This design was run with a modified .lib file in place of the original IHP SG13G2 PDK's. Gate delays, capacitances and power were changed (see the excerpt below), so these are not the results of the original IHP SG13G2. The PDK's .lef, .gds and wire RC files are unchanged.

<file path="config.mk">
export PLATFORM = ihp-sg13g2
export DESIGN_NAME = seg_scan_scheduler_flat
export DESIGN_NICKNAME = d
export VERILOG_FILES = /design/src/rtl/seg_pkg.sv /design/src/rtl/seg_scan_scheduler_if.sv /design/src/rtl/hex_seg_lut.sv /design/src/rtl/seg_scan_scheduler.sv /design/src/flat_wrapper.sv
export SDC_FILE = /design/constraint.sdc
export NUM_CORES = 1
export LEC_CHECK = 0
export ABC_AREA = 1
export BUFFER_PORTS_ARGS = -buffer_cell sg13g2_buf_1
export CORE_ASPECT_RATIO = 0.75
export CORE_MARGIN = 24
export CORE_UTILIZATION = 55
export CTS_CLUSTER_DIAMETER = 50
export DETAILED_ROUTE_END_ITERATION = 10
export LIB_FILES = /design/modified/sg13g2_stdcell_typ_1p20V_25C.lib
export PLACE_DENSITY = 0.81
export SYNTH_ARGS = -nofsm -noshare
export SYNTH_HDL_FRONTEND = slang
export SYNTH_HIERARCHICAL = 1
export SYNTH_SLANG_ARGS = --single-unit
</file>
<file path="constraint.sdc">
create_clock -name clk -period 3 [get_ports clk]
set_input_delay 0.6 -clock clk [delete_from_list [all_inputs] [get_ports clk]]
set_output_delay 0.6 -clock clk [all_outputs]
set_load 0.05 [all_outputs]
</file>
<file path="src/rtl/seg_pkg.sv">
// Shared types and constants for the seven-segment scan scheduler.
package seg_pkg;

    typedef enum logic [1:0] {
        LEFT     = 2'b00,
        MIDLEFT  = 2'b01,
        MIDRIGHT = 2'b10,
        RIGHT    = 2'b11
    } digit_e;

    typedef enum logic {
        P0 = 1'b0,
        P1 = 1'b1
    } page_e;

    localparam logic [6:0] SEG_BLANK = 7'h7F;
    localparam logic [3:0] AN_OFF    = 4'b1111;

endpackage

</file>
<file path="src/rtl/seg_scan_scheduler_if.sv">
// Datapath-side bundle: two BCD pages and the alert request in, pin-level scan outputs back.
interface seg_scan_scheduler_if;
    logic        clr;
    logic [15:0] page0_digits;
    logic [15:0] page1_digits;
    logic        page1_req;
    logic        page1_ack;
    logic        lz_en;
    logic [6:0]  seg;
    logic [3:0]  an;
    logic        page;
    logic        frame_tick;

    modport master (
        output clr, page0_digits, page1_digits, page1_req, lz_en,
        input  page1_ack, seg, an, page, frame_tick
    );

    modport slave (
        input  clr, page0_digits, page1_digits, page1_req, lz_en,
        output page1_ack, seg, an, page, frame_tick
    );
endinterface

</file>
<file path="src/rtl/hex_seg_lut.sv">
// Hex nibble to active-low seven-segment pattern, bit0=a .. bit6=g.
module hex_seg_lut (
    input  logic [3:0] i_nib,
    output logic [6:0] o_seg
);
    always_comb begin
        o_seg = 7'h7F;
        case (i_nib)
            4'h0: o_seg = 7'h40;
            4'h1: o_seg = 7'h79;
            4'h2: o_seg = 7'h24;
            4'h3: o_seg = 7'h30;
            4'h4: o_seg = 7'h19;
            4'h5: o_seg = 7'h12;
            4'h6: o_seg = 7'h02;
            4'h7: o_seg = 7'h78;
            4'h8: o_seg = 7'h00;
            4'h9: o_seg = 7'h10;
            4'hA: o_seg = 7'h08;
            4'hB: o_seg = 7'h03;
            4'hC: o_seg = 7'h46;
            4'hD: o_seg = 7'h21;
            4'hE: o_seg = 7'h06;
            4'hF: o_seg = 7'h0E;
        endcase
    end
endmodule

</file>
<file path="src/rtl/seg_scan_scheduler.sv">
// Four-digit scan controller with per-slot blanking and a frame-synchronous
// page0/page1 arbiter; the shown value only changes at frame boundaries.
module seg_scan_scheduler
    import seg_pkg::*;
#(
    parameter int SCAN_DIV    = 4096,
    parameter int BLANK_CYC   = 64,
    parameter int HOLD_FRAMES = 200
) (
    input logic                 clk,
    input logic                 reset,
    seg_scan_scheduler_if.slave bus
);
    localparam int CW = (SCAN_DIV > 1) ? $clog2(SCAN_DIV) : 1;
    localparam int HW = (HOLD_FRAMES > 1) ? $clog2(HOLD_FRAMES + 1) : 1;
    localparam logic [CW-1:0] CNT_LAST = CW'(SCAN_DIV - 1);

    logic [CW-1:0] r_cnt;
    digit_e        r_digit;
    page_e         r_state;
    logic [HW-1:0] r_hold;
    logic          r_armed;
    logic [15:0]   r_snap;
    logic          r_lz;
    logic [6:0]    r_seg;
    logic [3:0]    r_an;
    logic          r_ack;
    logic          r_tick;

    logic       w_slot_end;
    logic       w_frame_end;
    logic [3:0] w_nib;
    logic       w_zero_prefix;
    logic       w_lit;
    logic [6:0] w_seg;

    assign w_slot_end  = (r_cnt == CNT_LAST);
    assign w_frame_end = w_slot_end && (r_digit == RIGHT);

    // Suppression looks at the current digit and everything to its left.
    always_comb begin
        w_nib         = r_snap[3:0];
        w_zero_prefix = 1'b0;
        case (r_digit)
            LEFT: begin
                w_nib         = r_snap[15:12];
                w_zero_prefix = (r_snap[15:12] == 4'h0);
            end
            MIDLEFT: begin
                w_nib         = r_snap[11:8];
                w_zero_prefix = (r_snap[15:8] == 8'h00);
            end
            MIDRIGHT: begin
                w_nib         = r_snap[7:4];
                w_zero_prefix = (r_snap[15:4] == 12'h000);
            end
            RIGHT: begin
                w_nib         = r_snap[3:0];
                w_zero_prefix = 1'b0;
            end
        endcase
        w_lit = (r_cnt >= CW'(BLANK_CYC)) && !(r_lz && w_zero_prefix);
    end

    hex_seg_lut u_lut (
        .i_nib (w_nib),
        .o_seg (w_seg)
    );

    always_ff @(posedge clk or negedge reset) begin
        if (!reset) begin
            r_cnt   <= '0;
            r_digit <= LEFT;
            r_state <= P0;
            r_hold  <= '0;
            r_armed <= 1'b1;
            r_snap  <= 16'h0000;
            r_lz    <= 1'b0;
            r_an    <= AN_OFF;
            r_seg   <= SEG_BLANK;
            r_ack   <= 1'b0;
            r_tick  <= 1'b0;
        end else if (bus.clr) begin
            r_cnt   <= '0;
            r_digit <= LEFT;
            r_state <= P0;
            r_hold  <= '0;
            r_armed <= 1'b1;
            r_snap  <= 16'h0000;
            r_lz    <= 1'b0;
            r_an    <= AN_OFF;
            r_seg   <= SEG_BLANK;
            r_ack   <= 1'b0;
            r_tick  <= 1'b0;
        end else begin
            r_cnt <= w_slot_end ? '0 : r_cnt + 1'b1;
            if (w_slot_end) begin
                r_digit <= digit_e'(r_digit + 2'd1);
                r_lz    <= bus.lz_en;
            end
            r_an   <= w_lit ? ~(4'b1000 >> r_digit) : AN_OFF;
            r_seg  <= w_lit ? w_seg : SEG_BLANK;
            r_tick <= w_frame_end;
            r_ack  <= 1'b0;
            if (w_frame_end) begin
                // A request that never drops is granted once, so page0 keeps getting frames.
                if (!bus.page1_req)
                    r_armed <= 1'b1;
                case (r_state)
                    P0: begin
                        if (bus.page1_req && r_armed) begin
                            r_state <= P1;
                            r_ack   <= 1'b1;
                            r_hold  <= HW'(HOLD_FRAMES - 1);
                            r_armed <= 1'b0;
                            r_snap  <= bus.page1_digits;
                        end else begin
                            r_snap  <= bus.page0_digits;
                        end
                    end
                    P1: begin
                        if (r_hold != '0) begin
                            r_hold <= r_hold - 1'b1;
                            r_snap <= bus.page1_digits;
                        end else begin
                            r_state <= P0;
                            r_snap  <= bus.page0_digits;
                        end
                    end
                endcase
            end
        end
    end

    assign bus.an         = r_an;
    assign bus.seg        = r_seg;
    assign bus.page       = r_state;
    assign bus.page1_ack  = r_ack;
    assign bus.frame_tick = r_tick;
endmodule

</file>
<file path="src/flat_wrapper.sv">
// flat-port wrapper written by rule: the top's interface ports become plain ports
module seg_scan_scheduler_flat import seg_pkg::*;
#(
    parameter int SCAN_DIV    = 4096,
    parameter int BLANK_CYC   = 64,
    parameter int HOLD_FRAMES = 200
)
  (clk, reset, bus_clr, bus_page0_digits, bus_page1_digits, bus_page1_req, bus_lz_en, bus_page1_ack, bus_seg, bus_an, bus_page, bus_frame_tick);
  seg_scan_scheduler_if bus_i ();
  input logic clk;
  input logic reset;
  input wire logic [$bits(bus_i.clr)-1:0] bus_clr;
  input wire logic [$bits(bus_i.page0_digits)-1:0] bus_page0_digits;
  input wire logic [$bits(bus_i.page1_digits)-1:0] bus_page1_digits;
  input wire logic [$bits(bus_i.page1_req)-1:0] bus_page1_req;
  input wire logic [$bits(bus_i.lz_en)-1:0] bus_lz_en;
  output wire logic [$bits(bus_i.page1_ack)-1:0] bus_page1_ack;
  output wire logic [$bits(bus_i.seg)-1:0] bus_seg;
  output wire logic [$bits(bus_i.an)-1:0] bus_an;
  output wire logic [$bits(bus_i.page)-1:0] bus_page;
  output wire logic [$bits(bus_i.frame_tick)-1:0] bus_frame_tick;
  assign bus_i.clr = bus_clr;
  assign bus_i.page0_digits = bus_page0_digits;
  assign bus_i.page1_digits = bus_page1_digits;
  assign bus_i.page1_req = bus_page1_req;
  assign bus_i.lz_en = bus_lz_en;
  assign bus_page1_ack = bus_i.page1_ack;
  assign bus_seg = bus_i.seg;
  assign bus_an = bus_i.an;
  assign bus_page = bus_i.page;
  assign bus_frame_tick = bus_i.frame_tick;
  seg_scan_scheduler #(.SCAN_DIV(SCAN_DIV), .BLANK_CYC(BLANK_CYC), .HOLD_FRAMES(HOLD_FRAMES)) u_core (.clk(clk), .reset(reset), .bus(bus_i));
endmodule
</file>
<file path="ihp-sg13g2_excerpts/config.mk">
# Some lines of ihp-sg13g2/config.mk
# The design's config.mk overrides what is set with ?=.
export DONT_USE_CELLS += \
sg13g2_lgcp_1 \
sg13g2_sighold \
sg13g2_slgcp_1 \
sg13g2_dfrbp_2
export IO_PLACER_V ?= Metal2
export IO_PLACER_H ?= Metal3
export CORE_MARGIN ?= 17.5
export PLACE_DENSITY ?= 0.65
export MIN_ROUTING_LAYER    ?= Metal2
export MAX_ROUTING_LAYER    ?= Metal5
</file>
<file path="ihp-sg13g2_excerpts/tech.lef">
# Some lines of ihp-sg13g2/lef/sg13g2_tech.lef
LAYER Metal2
  TYPE ROUTING ;
  DIRECTION VERTICAL ;
  PITCH 0.48 ;
  WIDTH 0.20 ;
END Metal2
LAYER Metal3
  TYPE ROUTING ;
  DIRECTION HORIZONTAL ;
  PITCH 0.42 ;
  WIDTH 0.20 ;
END Metal3
LAYER Metal4
  TYPE ROUTING ;
  DIRECTION VERTICAL ;
  PITCH 0.48 ;
  WIDTH 0.20 ;
END Metal4
LAYER Metal5
  TYPE ROUTING ;
  DIRECTION HORIZONTAL ;
  PITCH 0.42 ;
  WIDTH 0.20 ;
END Metal5
# Some lines of ihp-sg13g2/lef/sg13g2_stdcell.lef
SITE CoreSite
  CLASS CORE ;
  SIZE 0.48 BY 3.78 ;
END CoreSite
</file>
<file path="ihp-sg13g2_excerpts/setRC.tcl">
# Some lines of ihp-sg13g2/setRC.tcl
# kohm/um and pF/um, for estimates until the routed wires are extracted.
set_layer_rc -layer Metal2 -resistance 2.53519E-03 -capacitance 1.69121E-04
set_layer_rc -layer Metal3 -resistance 1.54329E-03 -capacitance 1.82832E-04
set_layer_rc -layer Metal4 -resistance 6.31424E-04 -capacitance 1.66454E-04
set_layer_rc -layer Metal5 -resistance 6.84051E-04 -capacitance 8.57431E-05
set_wire_rc -signal -resistance 2.07259E-03 -capacitance 1.73072E-04
set_wire_rc -clock -resistance 2.48603E-03 -capacitance 1.44812E-04
</file>
<file path="ihp-sg13g2_excerpts/modified/cells.lib">
/* modified .lib: these are not the original PDK's values */
/* An excerpt, not the whole library; the values are the modified ones that the flow read. It holds,
   for a selection of cell families, the type with the most instances after synthesis of the first
   run. It also covers part of the worst setup path after synthesis of the first run. Delay tables
   are given for some arcs of that path, cut to the rows and columns near its slews and loads. Where
   several tables fit an arc's edges, the slowest sets its delay; tables that set no delay on this
   path are left out. The other tables are samples, cut to their first index points. Everything else
   is left out. */
/* /design/modified/sg13g2_stdcell_typ_1p20V_25C.lib (modified) */
library (sg13g2_stdcell_typ_1p20V_25C) {
  delay_model : table_lookup;
  capacitive_load_unit (1,pf);
  leakage_power_unit : "1pW";
  time_unit : "1ns";
  voltage_unit : "1V";
  nom_voltage : 1.2;
  power_lut_template (POWER_7x7ds1) {
    variable_1 : input_transition_time;
    variable_2 : total_output_net_capacitance;
  }
  lu_table_template (TIMING_DELAY_7x7ds1) {
    variable_1 : input_net_transition;
    variable_2 : total_output_net_capacitance;
  }
  power_lut_template (passive_POWER_7x1ds1) {
    variable_1 : input_transition_time;
  }
  cell (sg13g2_a21oi_1) {
    area : 9.072;
    cell_leakage_power : 44.646;
    pin (Y) {
      direction : "output";
      function : "!((A1*A2)+B1)";
      timing () {
        related_pin : "A2";
        timing_sense : negative_unate;
        timing_type : combinational;
        cell_rise (TIMING_DELAY_7x7ds1) {
          index_1 ("0.0186, 0.0966, 0.174");
          index_2 ("0.001, 0.0234, 0.039");
          values ( \
            "0.0472531, 0.160348, 0.238046", \
            "0.0714871, 0.188888, 0.266707", \
            "0.086117, 0.212829, 0.291398" \
          );
        }
      }
      internal_power () {
        related_pin : "B1";
        rise_power (POWER_7x7ds1) {
          index_1 ("0.0186, 0.0966");
          index_2 ("0.001, 0.0234");
          values ( \
            "0.00213864, 0.00256534", \
            "0.00208195, 0.00232801" \
          );
        }
      }
    }
    pin (A1) {
      direction : "input";
      capacitance : 0.00304406;
    }
    pin (A2) {
      direction : "input";
      capacitance : 0.00307998;
    }
    pin (B1) {
      direction : "input";
      capacitance : 0.00290707;
    }
  }
  cell (sg13g2_a22oi_1) {
    area : 10.8486;
    pin (Y) {
      direction : "output";
      function : "!((A1*A2)+(B1*B2))";
      timing () {
        related_pin : "A1";
        timing_sense : negative_unate;
        timing_type : combinational;
        when : "(A2 * B1)";
        cell_fall (TIMING_DELAY_7x7ds1) {
          index_1 ("0.0186, 0.0966");
          index_2 ("0.001, 0.0234, 0.039");
          values ( \
            "0.0382604, 0.120116, 0.175312", \
            "0.0654341, 0.15627, 0.211823" \
          );
        }
      }
    }
    pin (A1) {
      direction : "input";
      capacitance : 0.00313465;
    }
    pin (A2) {
      direction : "input";
      capacitance : 0.00312665;
    }
    pin (B1) {
      direction : "input";
      capacitance : 0.00306825;
    }
    pin (B2) {
      direction : "input";
      capacitance : 0.00304554;
    }
  }
  cell (sg13g2_and3_1) {
    area : 12.7008;
    cell_leakage_power : 96.7969;
    pin (X) {
      direction : "output";
      function : "(A*B*C)";
      timing () {
        related_pin : "C";
        timing_sense : positive_unate;
        timing_type : combinational;
        cell_rise (TIMING_DELAY_7x7ds1) {
          index_1 ("0.0186, 0.0966");
          index_2 ("0.001, 0.0234, 0.039");
          values ( \
            "0.106055, 0.183674, 0.229103", \
            "0.13596, 0.214251, 0.25958" \
          );
        }
      }
    }
    pin (A) {
      direction : "input";
      capacitance : 0.00281465;
    }
    pin (B) {
      direction : "input";
      capacitance : 0.002791;
    }
    pin (C) {
      direction : "input";
      capacitance : 0.00279995;
    }
  }
  cell (sg13g2_buf_1) {
    area : 7.2576;
    cell_leakage_power : 52.9522;
    pin (X) {
      direction : "output";
      function : "A";
    }
    pin (A) {
      direction : "input";
      capacitance : 0.00201442;
    }
  }
  cell (sg13g2_buf_4) {
    area : 14.5152;
    pin (X) {
      direction : "output";
      function : "A";
      timing () {
        related_pin : "A";
        timing_sense : positive_unate;
        timing_type : combinational;
        cell_rise (TIMING_DELAY_7x7ds1) {
          index_1 ("0.174, 0.3294");
          index_2 ("0.001, 0.0936");
          values ( \
            "0.173324, 0.270027", \
            "0.22694, 0.330189" \
          );
        }
      }
    }
    pin (A) {
      direction : "input";
      capacitance : 0.00329491;
    }
  }
  cell (sg13g2_dfrbpq_1) {
    area : 48.9888;
    cell_leakage_power : 239.943;
    pin (Q) {
      direction : "output";
      function : "IQ";
      timing () {
        related_pin : "CLK";
        timing_sense : non_unate;
        timing_type : rising_edge;
        cell_rise (TIMING_DELAY_7x7ds1) {
          index_1 ("0.0186, 0.0966");
          index_2 ("0.001, 0.0234");
          values ( \
            "0.168817, 0.23928", \
            "0.209394, 0.280478" \
          );
        }
      }
    }
    pin (CLK) {
      direction : "input";
      capacitance : 0.00301895;
      internal_power () {
        rise_power (passive_POWER_7x1ds1) {
          index_1 ("0.0186, 0.0966, 0.174");
          values ( \
            "0.00927931, 0.00895482, 0.008977" \
          );
        }
      }
    }
    pin (D) {
      direction : "input";
      capacitance : 0.00154739;
    }
    pin (RESET_B) {
      direction : "input";
      capacitance : 0.00554446;
    }
    ff (IQ,IQN) {
      clear : "RESET_B'";
      clocked_on : "CLK";
      next_state : "D";
    }
  }
  cell (sg13g2_inv_1) {
    area : 5.4432;
    cell_leakage_power : 45.3623;
    pin (Y) {
      direction : "output";
      function : "!(A)";
      timing () {
        related_pin : "A";
        timing_sense : negative_unate;
        timing_type : combinational;
        cell_rise (TIMING_DELAY_7x7ds1) {
          index_1 ("0.0186, 0.0966, 0.174");
          index_2 ("0.001, 0.0234, 0.039");
          values ( \
            "0.0197421, 0.081501, 0.123012", \
            "0.0382401, 0.122284, 0.165448", \
            "0.0474809, 0.154589, 0.202788" \
          );
        }
      }
    }
    pin (A) {
      direction : "input";
      capacitance : 0.00263805;
    }
  }
  cell (sg13g2_nand2_1) {
    area : 7.2576;
    cell_leakage_power : 38.1854;
    pin (Y) {
      direction : "output";
      function : "!(A*B)";
      timing () {
        related_pin : "A";
        timing_sense : negative_unate;
        timing_type : combinational;
        cell_rise (TIMING_DELAY_7x7ds1) {
          index_1 ("0.0186, 0.0966, 0.174");
          index_2 ("0.001, 0.0234, 0.039");
          values ( \
            "0.0261257, 0.0998893, 0.14961", \
            "0.0502614, 0.14894, 0.200435", \
            "0.0623062, 0.187804, 0.245449" \
          );
        }
      }
    }
    pin (A) {
      direction : "input";
      capacitance : 0.00328996;
    }
    pin (B) {
      direction : "input";
      capacitance : 0.00339506;
    }
  }
  cell (sg13g2_nor2_1) {
    area : 7.2576;
    cell_leakage_power : 31.5109;
    pin (Y) {
      direction : "output";
      function : "!(A+B)";
      internal_power () {
        related_pin : "B";
        rise_power (POWER_7x7ds1) {
          index_1 ("0.0186, 0.0966, 0.174");
          index_2 ("0.001, 0.0234, 0.039");
          values ( \
            "0.00152439, 0.00180951, 0.00181122", \
            "0.00146746, 0.00163666, 0.0016609", \
            "0.00157262, 0.00162156, 0.00163455" \
          );
        }
      }
    }
    pin (A) {
      direction : "input";
      capacitance : 0.00288865;
    }
    pin (B) {
      direction : "input";
      capacitance : 0.00277311;
    }
  }
  cell (sg13g2_nor2_2) {
    area : 10.8864;
    pin (Y) {
      direction : "output";
      function : "!(A+B)";
      timing () {
        related_pin : "A";
        timing_sense : negative_unate;
        timing_type : combinational;
        cell_fall (TIMING_DELAY_7x7ds1) {
          index_1 ("0.0186, 0.0966");
          index_2 ("0.001, 0.0234, 0.039");
          values ( \
            "0.0243541, 0.0523414, 0.0704425", \
            "0.0503566, 0.094725, 0.117101" \
          );
        }
      }
    }
    pin (A) {
      direction : "input";
      capacitance : 0.00551315;
    }
    pin (B) {
      direction : "input";
      capacitance : 0.0053241;
    }
  }
  cell (sg13g2_o21ai_1) {
    area : 9.072;
    cell_leakage_power : 51.9224;
    pin (Y) {
      direction : "output";
      function : "!((A1+A2)*B1)";
      timing () {
        related_pin : "A1";
        timing_sense : negative_unate;
        timing_type : combinational;
        cell_rise (TIMING_DELAY_7x7ds1) {
          index_1 ("0.0186, 0.0966, 0.174");
          index_2 ("0.001, 0.0234");
          values ( \
            "0.0661731, 0.221391", \
            "0.0943948, 0.253472", \
            "0.112745, 0.280927" \
          );
        }
      }
    }
    pin (A1) {
      direction : "input";
      capacitance : 0.00404586;
    }
    pin (A2) {
      direction : "input";
      capacitance : 0.00400872;
    }
    pin (B1) {
      direction : "input";
      capacitance : 0.00385156;
    }
  }
  cell (sg13g2_or4_1) {
    area : 14.5152;
    cell_leakage_power : 79.4298;
    pin (X) {
      direction : "output";
      function : "(A+B+C+D)";
      timing () {
        related_pin : "A";
        timing_sense : positive_unate;
        timing_type : combinational;
        cell_rise (TIMING_DELAY_7x7ds1) {
          index_1 ("0.0186, 0.0966");
          index_2 ("0.001, 0.0234, 0.039");
          values ( \
            "0.047285, 0.0960337, 0.126963", \
            "0.077441, 0.126083, 0.157023" \
          );
        }
      }
    }
    pin (A) {
      direction : "input";
      capacitance : 0.00295015;
    }
    pin (B) {
      direction : "input";
      capacitance : 0.00284675;
    }
    pin (C) {
      direction : "input";
      capacitance : 0.0028094;
    }
    pin (D) {
      direction : "input";
      capacitance : 0.00271581;
    }
  }
  cell (sg13g2_xnor2_1) {
    area : 14.5152;
    cell_leakage_power : 132.442;
    pin (Y) {
      direction : "output";
      function : "!(A^B)";
      timing () {
        related_pin : "A";
        timing_sense : non_unate;
        timing_type : combinational;
        cell_rise (TIMING_DELAY_7x7ds1) {
          index_1 ("0.0186, 0.0966, 0.174");
          index_2 ("0.001, 0.0234, 0.039");
          values ( \
            "0.0489565, 0.167773, 0.248712", \
            "0.073744, 0.196725, 0.277991", \
            "0.0891425, 0.22173, 0.303699" \
          );
        }
      }
    }
    pin (A) {
      direction : "input";
      capacitance : 0.00573423;
    }
    pin (B) {
      direction : "input";
      capacitance : 0.00519008;
    }
  }
}
</file>
# results with the modified .lib
# == Word-level counts from Yosys, hierarchy flattened ==
# Memories as Yosys holds them, arrays and structs flattened.
# Cells that the tools add are included.
# totals
mem_count,1
reg_bits,54
romBits,112
elab_cells,74
input_bits,37
output_inout_bits,14
# classes
n_eq_ne,6
addsub,3
n_shift,1
n_mux,36
n_lt_le_gt_ge,1
n_reduce_logical,13
n_bitwise,2
# mem_list
name,depth,width,rd,rd_clocked_by_memory_dff,write_ports,line,rtl
(no name shown),16,7,1,0,0,hex_seg_lut.sv:8,case (i_nib)
# ops
operator,n
2-to-1 mux 16 bit,4
2-to-1 mux 8 bit,4
case mux 16 bit (2 select lines),1
2-to-1 mux 12 bit,2
case mux 4 bit (4 select lines),1
case mux 8 bit (2 select lines),1
2-to-1 mux 1 bit,15
2-to-1 mux 7 bit,2
"adder 12 x 1 -> 12 bit, second input constant",1
"== test 12 bit, second input constant",1
"greater-or-equal comparator 12 x 7 -> 1 bit, second input constant",1
logical NOT 12 bit,1
logical NOT 8 bit,1
2-to-1 mux 4 bit,2
nonzero test 8 bit,1
"subtractor 8 x 1 -> 8 bit, second input constant",1
"== test 2 bit, second input constant",2
logical AND 1 bit,4
logical NOT 4 bit,1
2-to-1 mux 2 bit,2
inverter 4 bit,1
case mux 1 bit (4 select lines),1
nonzero test 2 bit,2
">> shifter 4 x 2 -> 4 bit, first input constant",1
9 further kinds,9

# == Depth between registers and ports, before layout ==
# Gate-level depths: netlist of the first run.
# logic_depth
ltp_word,7
depth_mapped,13
depth_no_buf,13

# == Cells and area by module ==
# Netlist of the first run, hierarchy kept.
# modules_own_cells
mod,area_each_um2,seq_area_each_um2,n_inst,cells_each
seg_scan_scheduler,4685.8,2645.4,1,295
hex_seg_lut,353.8,0.0,1,34

# == Least setup slack after synthesis of the first run ==
# OpenSTA, ideal clock, no wires.
# synth_path
path_type,input to register
from,input bus_page1_req
to,register u_core.r_snap[10]
path_buffers,1
path_stages,6
setup_slack_ns,1.566
required_time_ns,2.869
setup_time_ns,0.131
arrival_time_ns,1.304
path_cell_list,and3_1 > nor2_2 > nor2_1 > buf_4 > a22oi_1 > a21oi_1
# synth_via
elab_chain_cells,5
# synth_lines
element,line,rtl
"start, declared",flat_wrapper.sv:15,input wire logic [$bits(bus_i.page1_req)-1:0] bus_page1_req;
logical AND 1 bit,seg_scan_scheduler.sv:111,if (bus.page1_req && r_armed) begin
2-to-1 mux 16 bit,seg_scan_scheduler.sv:111,
case mux 16 bit (2 select lines),seg_scan_scheduler.sv:109,case (r_state)
2-to-1 mux 16 bit,seg_scan_scheduler.sv:105,if (w_frame_end) begin
2-to-1 mux 16 bit,seg_scan_scheduler.sv:83,end else if (bus.clr) begin
"end signal, assigned",seg_scan_scheduler.sv:116,r_snap <= bus.page1_digits;
"end signal, assigned",seg_scan_scheduler.sv:118,r_snap <= bus.page0_digits;
"end signal, assigned",seg_scan_scheduler.sv:124,r_snap <= bus.page1_digits;
"end, declared",seg_scan_scheduler.sv:23,logic [15:0] r_snap;
# No other way between the ends. The select of a mux whose other input is x is not followed.
# A chain may end at the register's enable or synchronous reset.

# == Final worst setup path of the first run ==
# layout_path
from,register u_core.r_cnt[0]
to,register u_core.r_snap[0]
# layout_via
elab_chain_cells,3
# layout_lines
element,line,rtl
"start, declared",seg_scan_scheduler.sv:18,logic [CW-1:0] r_cnt;
"start signal, assigned",seg_scan_scheduler.sv:96,r_cnt <= w_slot_end ? '0 : r_cnt + 1'b1;
== test 12 bit,seg_scan_scheduler.sv:37,assign w_slot_end = (r_cnt == CNT_LAST);
logical AND 1 bit,seg_scan_scheduler.sv:38,assign w_frame_end = w_slot_end && (r_digit == RIGHT);
nonzero test 2 bit (no line),--,
# No other way between the ends.

# == Use of the excerpt's cells after synthesis of the first run ==
# synth_cells_by_type
lib_cell,n,total_area_um2
nor2_1,58,420.9
dfrbpq_1,54,2645.4
inv_1,46,250.4
a21oi_1,44,399.2
a22oi_1,22,238.7
nand2_1,15,108.9
o21ai_1,8,72.6
nor2_2,6,65.3
buf_1,4,29.0
or4_1,3,43.5
and3_1,3,38.1
xnor2_1,2,29.0
buf_4,1,14.5
other types (19),63,684.0
total,329,5039.6

# == Slew, load and delay along the worst setup path after synthesis of the first run ==
# OpenSTA, ideal clock, no wires.
# synth_launch
path_type,input to register
input_arrival_ns,0.6000
# synth_path_arcs
lib_cell,pins,edge_in_out,input_transition_ns,fanout,output_load_pF,arc_delay_ns,t_out_ns
and3_1,C to X,rise to rise,0.0000,2,0.0083,0.1243,0.7243
nor2_2,A to Y,rise to fall,0.0552,2,0.0078,0.0474,0.7717
nor2_1,B to Y,fall to rise,0.0312,8,0.0248,0.1870,0.9588
buf_4,A to X,rise to rise,0.2251,10,0.0311,0.2231,1.1819
a22oi_1,A1 to Y,rise to fall,0.0683,1,0.0030,0.0635,1.2454
a21oi_1,A2 to Y,fall to rise,0.0453,1,0.0015,0.0583,1.3037
# synth_capture
arrival_time_ns,1.3037
required_time_ns,2.8693
setup_slack_ns,1.5656

# results with the modified .lib
==> flow_metrics.py, run 1 <==
metrics = {
    "status": {
        "status": "finished clean",
    },
    "worst_setup_path": {
        "worst_r2r_path_depth": 11,
        "critPathTopFamily": "simple AND/OR/NAND/NOR gates",
        "setup.worst_path.end_class": "flip-flop",
        "timing.critical_path.arrival_ps": 1900,
        "timing.rr.end": "u_core/r_snap[0]$_DFFE_PN0P_",
        "path_buf_inv": 3,
        "cpMaxStageDelayCell": "dfrbpq_1",
        "cpPeakStageDelay_ps": 220,
        "crit_chain": "nand2_1, or4_1, or4_1, or4_1, nor3_2, nor2_1, inv_2, buf_1, buf_1, nor2_1, a21oi_1",
        "crit_type": "reg -> reg",
        "startpoint_type": "flip-flop",
        "cpMostUsedCell": "or4_1",
        "critPathRequiredTime_ps": 3170,
        "r2r_start": "u_core/r_cnt[0]$_DFF_PN0_",
        "rrSetupSlack_ps": 1270,
        "cp_max_fo": 8,
    },
    "yosys": {
        "ys_seq_elements": 54,
        "synth_area_leaders": "dfrbpq_1, nor2_1, a21oi_1",
        "synth_cell_types": 32,
        "ys_warn_count": 5,
        "synth_area_per_cell_sq_um": 15.3,
        "synth_xor_area_frac": 0.00864,
        "synthesis.area_sq_mm": 0.00504,
        "synth-compound-area-share": 0.147,
        "seq_area_frac_synth": 0.525,
        "synthSimpleGateAreaFrac": 0.234,
        "synth_top_area_frac": 0.525,
        "muxShareOfSynthArea": 0,
        "synth_top_cell_by_area": "dfrbpq_1",
        "synthFlopType": "dfrbpq_1",
        "syn-num-nets": 366,
        "netlist_instances": 329,
        "synth_comb_area_leader": "simple AND/OR/NAND/NOR gates",
    },
    "clock_network": {
        "clock_path_buffers": 2,
        "cts_resized": 0,
        "cts.sink_count": 54,
        "cts_root_buf": "buf_4",
        "cts_made_buffers": 9,
        "cts_tree": "built",
        "clk_latency_ps": 300,
        "h-tree-depth": 3,
        "cts_setup_buffers": 0,
        "ctsHoldBuffers": 0,
        "clk_pin_slew_ps": 60,
    },
    "power": {
        "ir_worst_vdd_mv": 2.44,
        "powerDensity_mw_per_mm2": 216,
        "p_leak_nw": 96.0,
    },
    "route": {
        "wl_per_cell_microns": 22.2,
        "vias": 2373,
        "vias_per_cell": 5.92,
        "drt_first_pass_iters": 4,
        "antenna_left": 0,
        "drt_wl_total_microns": 8880,
        "drc": 0,
        "first_iter_violations": 110,
    },
    "place": {
        "dp_slack_ps": 1180,
        "gp_congestion": 0.514,
        "portBuffers": 50,
        "dp.cells": 390,
        "dpl.hpwl_microns": 7020,
    },
    "worst_hold_path": {
        "hold_class": "reg -> reg",
        "min-delay-start": "u_core/r_cnt[0]$_DFF_PN0_",
        "hold_path_depth": 1,
        "holdPathEnd": "u_core/r_cnt[0]$_DFF_PN0_",
    },
    "timing": {
        "tightest_slew_ps": 405,
        "fin_worst_skew_ps": 10.6,
        "fanout_violations": 0,
        "fmax_mhz": 577,
        "grt_setup_unrepaired": "no",
        "layout_setup_ws_ps": 1270,
        "setup_viol_count_final": 0,
        "finalHoldViolations": 0,
        "maxSlewHeadroom": 0.839,
        "finalCritPeriodShare": 0.578,
        "finalSetupTns_ps": 0,
        "drv_slew": 0,
        "fin_crit_ps": 1730,
    },
    "global_routing": {
        "grt_busiest_layer": "Metal2",
        "grt_max_degree": 9,
        "antenna_found_initial": 0,
        "grt.overflow.total": 0,
        "globalRouteTotalUtil": 0.0592,
        "grt_pass1_wl_microns": 14700,
        "grt_pass1_vias": 2490,
        "metal3_usage": 0.0971,
        "metal2_usage": 0.144,
        "gr-usage-metal4": 0.00107,
    },
    "flow_run": {
        "cap_violations": 0,
    },
    "die": {
        "start_util": 0.575,
        "rows": 21,
        "ios": 51,
        "die_h_microns": 131,
        "core_area_sq_mm": 0.00876,
        "dieArea_sq_mm": 0.0208,
        "die_w_microns": 159,
        "tapCellCount": 0,
    },
    "final_layout": {
        "antenna_cells": 0,
        "instances_no_fill": 401,
        "drive_gt1_frac": 0.0723,
        "area_delta_synth_final_pct": 10.6,
        "fin_nets": 438,
    },
}
==> registers in the layout, summed over array words and instances (netlist names) <==
| name | flops |
|---|---|
| u_core/bus.page1_ack | 1 |
| u_core/bus.seg | 7 |
| u_core/bus.frame_tick | 1 |
| u_core/r_armed | 1 |
| u_core/r_digit | 2 |
| u_core/r_cnt | 12 |
| u_core/bus.an | 4 |
| u_core/r_hold | 8 |
| u_core/bus.page | 1 |
| u_core/r_snap | 16 |
| u_core/r_lz | 1 |
==> worst max path at each step <==
stage          slack (ps)                       from                       endpoint  cells after the start
2_1_floorplan        1570              bus_page1_req  u_core/r_snap[10]$_DFFE_PN0P_                      6
3_3_place_gp         1240              bus_page1_req  u_core/r_snap[10]$_DFFE_PN0P_                      8
4_1_cts              1260  u_core/r_cnt[0]$_DFF_PN0_  u_core/r_snap[13]$_DFFE_PN0P_                     11
6_report             1270  u_core/r_cnt[0]$_DFF_PN0_   u_core/r_snap[0]$_DFFE_PN0P_                     11
5_1_grt              1100  u_core/r_cnt[0]$_DFF_PN0_   u_core/r_snap[0]$_DFFE_PN0P_                     11
3_5_place_dp         1180              bus_page1_req   u_core/r_snap[7]$_DFFE_PN0P_                      8
==> cells by family (layout without fill, tap and decap cells) <==
group | after synthesis | in the layout
buffers and inverters | 61 | 133
and+or+nand+nor | 135 | 135
DFF | 54 | 54
AOI/OAI and AO/OA | 76 | 76
xor gates and xnor gates | 3 | 3
==> metal layers <==
metal   wire length, microns  up-vias
Metal5                     0        -
Metal4                   170        0
Metal3                  4100       43
Metal2                  4620     1053
Metal1                     -     1277
==> worst register-to-register path, stage by stage, from the launching register on <==
cell,delay (ps)
dfrbpq_1,220
nand2_1,100
or4_1,140
or4_1,150
or4_1,170
nor3_2,100
nor2_1,110
inv_2,80
buf_1,200
buf_1,220
nor2_1,70
a21oi_1,50
==> cell usage after synthesis, drive strengths merged, types with 8 or more instances <==
cell type / number
nand3: 8
inv: 51
buf: 10
o21ai: 8
a22oi: 22
nand2: 16
a21oi: 46
dfrbpq: 54
nor2: 64
nor2b: 10
nor3: 19
==> layout by cell type (no fill, tap or decap), drive strengths merged <==
master	synthesis	layout
nand3	8	8
a21oi	46	46
nand4	1	1
inv	51	51
xor2	1	1
buf	10	82
or3	3	3
nand3b	1	1
o21ai	8	8
and3	3	3
xnor2	2	2
dfrbpq	54	54
a22oi	22	22
nor2b	10	10
nor4	1	1
or2	2	2
nand2	16	16
and2	3	3
nand2b	1	1
or4	3	3
nor3	19	19
nor2	64	64
==> area by class of cell <==
| cell class | count | area, sq um |
|---|---|---|
| Multi-Input combinational cell | 214 | 1960 |
| Timing Repair Buffer | 71 | 515 |
| Inverter | 51 | 294 |
| Clock buffer | 11 | 160 |
| Sequential cell | 54 | 2650 |
| Fill cell | 463 | 3190 |
==> through the flow <==
| stage | hold slack, ps | total power [mW] | instance area, sq um | utilization |
|---|---|---|---|---|
| floorplan | 260 | 0.930 | 5040 | - |
| global placement | 270 | 0.962 | 5420 | 0.618 |
| detailed placement | 273 | 0.966 | 5420 | 0.618 |
| CTS | 292 | 1.21 | 5580 | 0.636 |
| global route | 298 | 1.25 | 5580 | 0.636 |
| finish | 290 | 1.21 | 5580 | 0.636 |
==> power breakdown <==
group	switching, mW	internal, mW	total (mW)
Sequential	0.0140	0.835	0.849
Combinational	0.0712	0.0329	0.104
Clock	0.157	0.0953	0.252
Total	0.242	0.964	1.21
Note: power is estimated with default switching activity, not from simulation.
==> run 2, diff against run 1 <==
--- a/config.mk
+++ b/config.mk
@@ -5,7 +5,7 @@
 export SDC_FILE = /design/constraint.sdc
 export NUM_CORES = 1
 export LEC_CHECK = 0
-export ABC_AREA = 1
+export ABC_AREA = 0
 export BUFFER_PORTS_ARGS = -buffer_cell sg13g2_buf_1
 export CORE_ASPECT_RATIO = 0.75
 export CORE_MARGIN = 24
@@ -13,7 +13,7 @@
 export CTS_CLUSTER_DIAMETER = 50
 export DETAILED_ROUTE_END_ITERATION = 10
 export LIB_FILES = /design/modified/sg13g2_stdcell_typ_1p20V_25C.lib
-export PLACE_DENSITY = 0.81
+export PLACE_DENSITY = 0.8
 export SYNTH_ARGS = -nofsm -noshare
 export SYNTH_HDL_FRONTEND = slang
 export SYNTH_HIERARCHICAL = 1
==> constraint.sdc (replaced) <==
create_clock -name clk -period 1.7 [get_ports clk]
set_input_delay 0.34 -clock clk [delete_from_list [all_inputs] [get_ports clk]]
set_output_delay 0.34 -clock clk [all_outputs]
set_load 0.05 [all_outputs]
# results with the modified .lib
==> run 2 against run 1 <==
Against the previous run: first-iteration DRC count is 110% higher; routed wire length is 11% higher; worst setup slack worse by 1100 ps; cell area is 6.6% higher; flip-flop and latch count stayed put; clock skew is 0.75 ps lower; largest cell class unchanged; highest routed layer unchanged.
==> flow_metrics.py, run 2 <==
metrics = {
    "yosys": {
        "netlist_instances": 327,
        "ys_seq_elements": 54,
        "synth_comb_area_leader": "simple AND/OR/NAND/NOR gates",
        "synthTopCellsByCount": "dfrbpq_1, nor2_1, nor3_1",
        "synthFlopType": "dfrbpq_1",
        "synth_top_cell_by_area": "dfrbpq_1",
        "seq_area_frac_synth": 0.485,
        "syn-num-nets": 364,
        "synth-compound-area-share": 0.0625,
        "ys_warn_count": 5,
        "synth_top_area_frac": 0.485,
        "synthSimpleGateAreaFrac": 0.293,
        "synthesis.area_sq_mm": 0.00546,
        "synth.most_common_cell": "dfrbpq_1",
        "synth_area_leaders": "dfrbpq_1, nor3_1, nor2_1",
        "synth_area_per_cell_sq_um": 16.7,
        "synth_cell_types": 36,
        "muxShareOfSynthArea": 0.0349,
        "synth_xor_area_frac": 0.0319,
    },
    "final_layout": {
        "drive_gt1_frac": 0.0639,
        "largest_reg_flops": 16,
        "fin_nets": 444,
        "multiInputGateArea_sq_mm": 0.00231,
        "reg.largest.list": "u_core/r_snap (16), u_core/r_cnt (12), u_core/r_hold (8)",
        "n_fill_cell": 508,
        "seq_area_sq_mm": 0.00265,
        "final_common_cell": "buf_1",
        "final_cell_mix": "buf_1, dfrbpq_1, nor2_1",
        "area_delta_synth_final_pct": 8.98,
        "antenna_cells": 0,
        "top_register": "u_core/r_snap",
    },
    "clock_network": {
        "cts_tree": "built",
        "cts.sink_count": 54,
        "clk_latency_ps": 300,
        "ctsHoldBuffers": 0,
        "cts_setup_buffers": 0,
        "clk_pin_slew_ps": 70,
        "cts_root_buf": "buf_4",
        "cts_made_buffers": 9,
        "clock_path_buffers": 2,
        "cts_resized": 0,
        "h-tree-depth": 3,
    },
    "timing": {
        "fmax_mhz": 671,
        "finalHoldViolations": 0,
        "grt_setup_unrepaired": "no",
        "drv_slew": 0,
        "tightest_slew_ps": 305,
        "finalCritPeriodShare": 0.877,
        "layout_setup_ws_ps": 209,
        "maxSlewHeadroom": 0.878,
        "fin_crit_ps": 1490,
        "finalSetupTns_ps": 0,
        "setup_viol_count_final": 0,
        "fin_worst_skew_ps": 9.80,
        "fanout_violations": 0,
    },
    "route": {
        "dr_wl_metal3_microns": 5020,
        "route.metal4.wl_microns": 240,
        "drt_wl_total_microns": 9870,
        "drt_first_pass_iters": 4,
        "vias": 2532,
        "drc": 0,
        "first_iter_violations": 234,
        "antenna_left": 0,
        "vias_per_cell": 6.22,
        "wl_per_cell_microns": 24.2,
        "wl_metal2_microns": 4610,
    },
    "place": {
        "dp_slack_ps": 244,
        "dpl.hpwl_microns": 8050,
        "portBuffers": 50,
        "gp_congestion": 0.532,
    },
    "worst_setup_path": {
        "startpoint_type": "flip-flop",
        "crit_type": "reg -> reg",
        "critPathRequiredTime_ps": 1870,
        "timing.critical_path.arrival_ps": 1660,
        "cp_max_fo": 8,
        "critPathTopFamily": "simple AND/OR/NAND/NOR gates",
        "path_buf_inv": 1,
        "setup.worst_path.end_class": "flip-flop",
        "crit_chain": "and4_1, and4_1, o21ai_1, buf_1, o21ai_1, a221oi_1",
        "cpPeakStageDelay_ps": 300,
        "cpMaxStageDelayCell": "and4_1",
    },
    "global_routing": {
        "antenna_found_initial": 0,
        "grt_pass1_wl_microns": 16000,
        "grt_max_degree": 9,
        "globalRouteTotalUtil": 0.0641,
        "grt.overflow.total": 0,
        "grt_pass1_vias": 2678,
    },
    "die": {
        "start_util": 0.572,
        "core_area_sq_mm": 0.00954,
        "die_w_microns": 163,
        "rows": 22,
        "tapCellCount": 0,
        "die_h_microns": 134,
        "dieArea_sq_mm": 0.0219,
        "ios": 51,
    },
    "power": {
        "powerDensity_mw_per_mm2": 327,
        "ir_worst_vdd_mv": 5.46,
        "p_leak_nw": 107,
    },
    "status": {
        "status": "finished clean",
    },
    "flow_run": {
        "cap_violations": 0,
    },
    "worst_hold_path": {
        "hold_class": "in -> reg",
    },
}
## run 2: cell types whose count changed in the layout (fill, tap and decap cells not counted), sizes merged, moves of 17 or more
cell,before,now
a21oi,46,11
inv,51,24
nor3,19,44
buf,82,105
nor4,1,22
a22oi,22,5
nor2,64,47
## run 2: final timing paths
kind	cells after the start	startpoint	slack [ps]	endpoint
hold / removal	3	bus_page0_digits[2]	290	u_core/r_snap[2]$_DFFE_PN0P_
hold reg to reg	2	u_core/r_armed$_DFFE_PN1P_	320	u_core/r_armed$_DFFE_PN1P_
setup reg to reg	6	u_core/r_cnt[1]$_DFF_PN0_	210	u_core/r_hold[6]$_DFFE_PN0P_
min in group asynchronous	1	reset	340	u_core/r_snap[10]$_DFFE_PN0P_
max in group asynchronous	3	reset	790	u_core/bus.seg[4]$_DFF_PN1_
setup / recovery	6	u_core/r_cnt[1]$_DFF_PN0_	210	u_core/r_hold[6]$_DFFE_PN0P_
## run 2: cell type report
type                       instances  share of cell area
sequential                        54               0.445
clock buffer                      11              0.0269
multi-input combinational        224               0.388
inverter                          24              0.0220
timing repair buffer              94               0.118
## run 2: report_power, final
group          switching [mW]  internal, mW
logic                  0.0453        0.0197
registers             0.00427          1.44
clock network           0.268         0.168
## run 2: layer usage
metal / vias to the layer above / GRT usage / part of all wire
Metal1: 1342 / - / -
Metal2: 1141 / 0.143 / 0.47
Metal3: 49 / 0.116 / 0.51
Metal4: 0 / 0.000840 / 0.024
Metal5: - / 0 / 0
## run 2: cell families (layout without fill, tap and decap cells)
group	after synthesis	count (layout)
flip-flops	54	54
XOR/XNOR	12	12
buffers and inverters	49	129
multiplexers	6	6
AND/OR/NAND/NOR	173	173
AO/OA/AOI/OAI	33	33
## run 2: per-stage QoR
step,area [sq um],utilization,hold slack [ps],cells,total power [mW]
CTS,5950,0.623,281,407,1.96
finish,5950,0.623,294,407,1.94
floorplan,5460,-,281,327,1.49
global route,5950,0.623,272,407,2.01
global placement,5790,0.607,291,396,1.53
detailed placement,5790,0.607,310,396,1.53
## run 2: worst reg2reg max path: stages (launching register included)
cell	delay, ps
dfrbpq_1	260
and4_1	300
and4_1	300
o21ai_1	90
buf_1	180
o21ai_1	150
a221oi_1	80
==> run 3, diff against run 2 <==
--- a/config.mk
+++ b/config.mk
@@ -6,9 +6,8 @@
 export NUM_CORES = 1
 export LEC_CHECK = 0
 export ABC_AREA = 0
-export BUFFER_PORTS_ARGS = -buffer_cell sg13g2_buf_1
+export BUFFER_PORTS_ARGS = -buffer_cell sg13g2_buf_4
 export CORE_ASPECT_RATIO = 0.75
-export CORE_MARGIN = 24
 export CORE_UTILIZATION = 55
 export CTS_CLUSTER_DIAMETER = 50
 export DETAILED_ROUTE_END_ITERATION = 10
==> constraint.sdc (replaced) <==
create_clock -name clk -period 1.4 [get_ports clk]
set_input_delay 0.28 -clock clk [delete_from_list [all_inputs] [get_ports clk]]
set_output_delay 0.28 -clock clk [all_outputs]
set_load 0.05 [all_outputs]
# results with the modified .lib
==> run 3 against run 2 <==
Against the previous run: first-iteration DRC count is 30% lower; sequential power rose by 22%; global-route usage grew 1.4 points; largest power group unchanged; highest routed layer is now Metal5.
==> flow_metrics.py, run 3 (synthesized netlist as in run 2, its figures left out) <==
metrics = {
    "status": {
        "status": "finished clean",
    },
    "die": {
        "core_area_sq_mm": 0.00954,
        "rows": 22,
        "dieArea_sq_mm": 0.0182,
        "tapCellCount": 0,
        "die_h_microns": 121,
        "start_util": 0.572,
        "ios": 51,
        "die_w_microns": 150,
    },
    "route": {
        "first_iter_violations": 164,
        "wl_metal2_microns": 4860,
        "drt_wl_total_microns": 10200,
        "drt_first_pass_iters": 4,
        "dr_wl_metal3_microns": 4900,
        "vias_per_cell": 6.36,
        "vias": 2635,
        "antenna_left": 0,
        "drc": 0,
        "wl_per_cell_microns": 24.6,
        "route.metal4.wl_microns": 378,
    },
    "clock_network": {
        "ctsHoldBuffers": 0,
        "clk_latency_ps": 290,
        "cts_made_buffers": 9,
        "cts_tree": "built",
        "clk_pin_slew_ps": 70,
        "clock_path_buffers": 2,
        "h-tree-depth": 3,
        "cts.sink_count": 54,
        "cts_root_buf": "buf_4",
    },
    "final_layout": {
        "largest_reg_flops": 16,
        "n_fill_cell": 453,
        "top_register": "u_core/r_snap",
        "reg.largest.list": "u_core/r_snap (16), u_core/r_cnt (12), u_core/r_hold (8)",
        "drive_gt1_frac": 0.239,
        "final_cell_mix": "buf_4, dfrbpq_1, nor2_1",
        "antenna_cells": 0,
        "final_common_cell": "buf_4",
        "fin_nets": 451,
        "area_delta_synth_final_pct": 19.8,
    },
    "global_routing": {
        "grt.overflow.total": 0,
        "grt_pass1_vias": 2687,
        "antenna_found_initial": 0,
        "grt_pass1_wl_microns": 16100,
        "globalRouteTotalUtil": 0.0785,
        "grt_max_degree": 9,
    },
    "worst_hold_path": {
        "hold_class": "in -> reg",
    },
    "worst_setup_path": {
        "crit_type": "reg -> reg",
        "startpoint_type": "flip-flop",
        "cp_max_fo": 8,
        "setup.worst_path.end_class": "flip-flop",
        "timing.critical_path.arrival_ps": 1520,
        "critPathRequiredTime_ps": 1560,
    },
    "place": {
        "gp_congestion": 0.555,
        "portBuffers": 50,
        "dp_slack_ps": 56.8,
        "dpl.hpwl_microns": 7950,
    },
    "timing": {
        "tightest_slew_ps": 277,
        "grt_setup_unrepaired": "yes",
        "fin_crit_ps": 1360,
        "drv_slew": 0,
        "layout_setup_ws_ps": 38.7,
        "finalHoldViolations": 0,
        "maxSlewHeadroom": 0.890,
        "fin_worst_skew_ps": 9.10,
        "finalSetupTns_ps": 0,
        "setup_viol_count_final": 0,
        "holdWs_ps": 157,
        "fanout_violations": 0,
        "fmax_mhz": 735,
        "finalCritPeriodShare": 0.972,
    },
    "power": {
        "powerDensity_mw_per_mm2": 365,
        "p_leak_nw": 99.3,
        "ir_worst_vdd_mv": 7.31,
    },
    "flow_run": {
        "cap_violations": 0,
    },
}
## run 3: changes by cell type in the layout (fill, tap and decap cells not counted), sizes merged
cell	delta
buf	+7
## run 3: worst max-delay path, cell delays in order, from the launching register on
cell	delay (ps)
dfrbpq_1	250
and4_2	240
nand4_1	200
buf_8	170
buf_4	120
nor3_1	170
nor4_1	80
## run 3: path summary, 6_finish.rpt
kind                                            startpoint                           end  slack (ps)  cells past startpoint
max in group asynchronous                            reset  u_core/r_snap[8]$_DFFE_PN0P_         760                      3
worst max-delay path             u_core/r_cnt[5]$_DFF_PN0_  u_core/r_snap[4]$_DFFE_PN0P_          40                      6
min in group asynchronous                            reset    u_core/bus.an[3]$_DFF_PN1_         240                      1
worst max register to register   u_core/r_cnt[5]$_DFF_PN0_  u_core/r_snap[4]$_DFFE_PN0P_          40                      6
worst min register to register  u_core/r_armed$_DFFE_PN1P_    u_core/r_armed$_DFFE_PN1P_         310                      2
worst min-delay path                               bus_clr     u_core/r_cnt[4]$_DFF_PN0_         160                      2
## run 3: layout make-up
cell class                 count  area, sq um  share of cell area
sequential                    54         2650               0.405
multi-input combinational    224         2360               0.361
timing repair buffer         101         1240               0.190
clock buffer                  11          160              0.0244
inverter                      24          131              0.0200
## run 3: power breakdown
part / switching [mW] / internal, mW
clock: 0.327 / 0.204
combinational: 0.0591 / 0.0485
sequential: 0.00333 / 1.74
total: 0.390 / 2.00
## run 3: repair_timing
action,CTS,global route
gates resized for setup,1,20
setup endpoints to repair,1,24
setup buffers,0,2
hold endpoints to repair,0,0
pin swaps,0,2
## run 3: metal layers
metal | part of all wire | GRT usage | up-vias
Metal1 | - | - | 1360
Metal2 | 0.48 | 0.186 | 1197
Metal3 | 0.48 | 0.134 | 75
Metal4 | 0.037 | 0 | 3
Metal5 | 0.0022 | 0 | -
## run 3: per-stage QoR
| step | util | instance area, sq um | power (mW) | std cells |
|---|---|---|---|---|
| after floorplan | - | 5460 | 1.80 | 327 |
| after global placement | 0.657 | 6270 | 1.88 | 401 |
| after detailed placement | 0.657 | 6270 | 1.88 | 401 |
| after CTS | 0.674 | 6430 | 2.40 | 412 |
| after global routing | 0.685 | 6540 | 2.47 | 414 |
| final | 0.685 | 6540 | 2.39 | 414 |
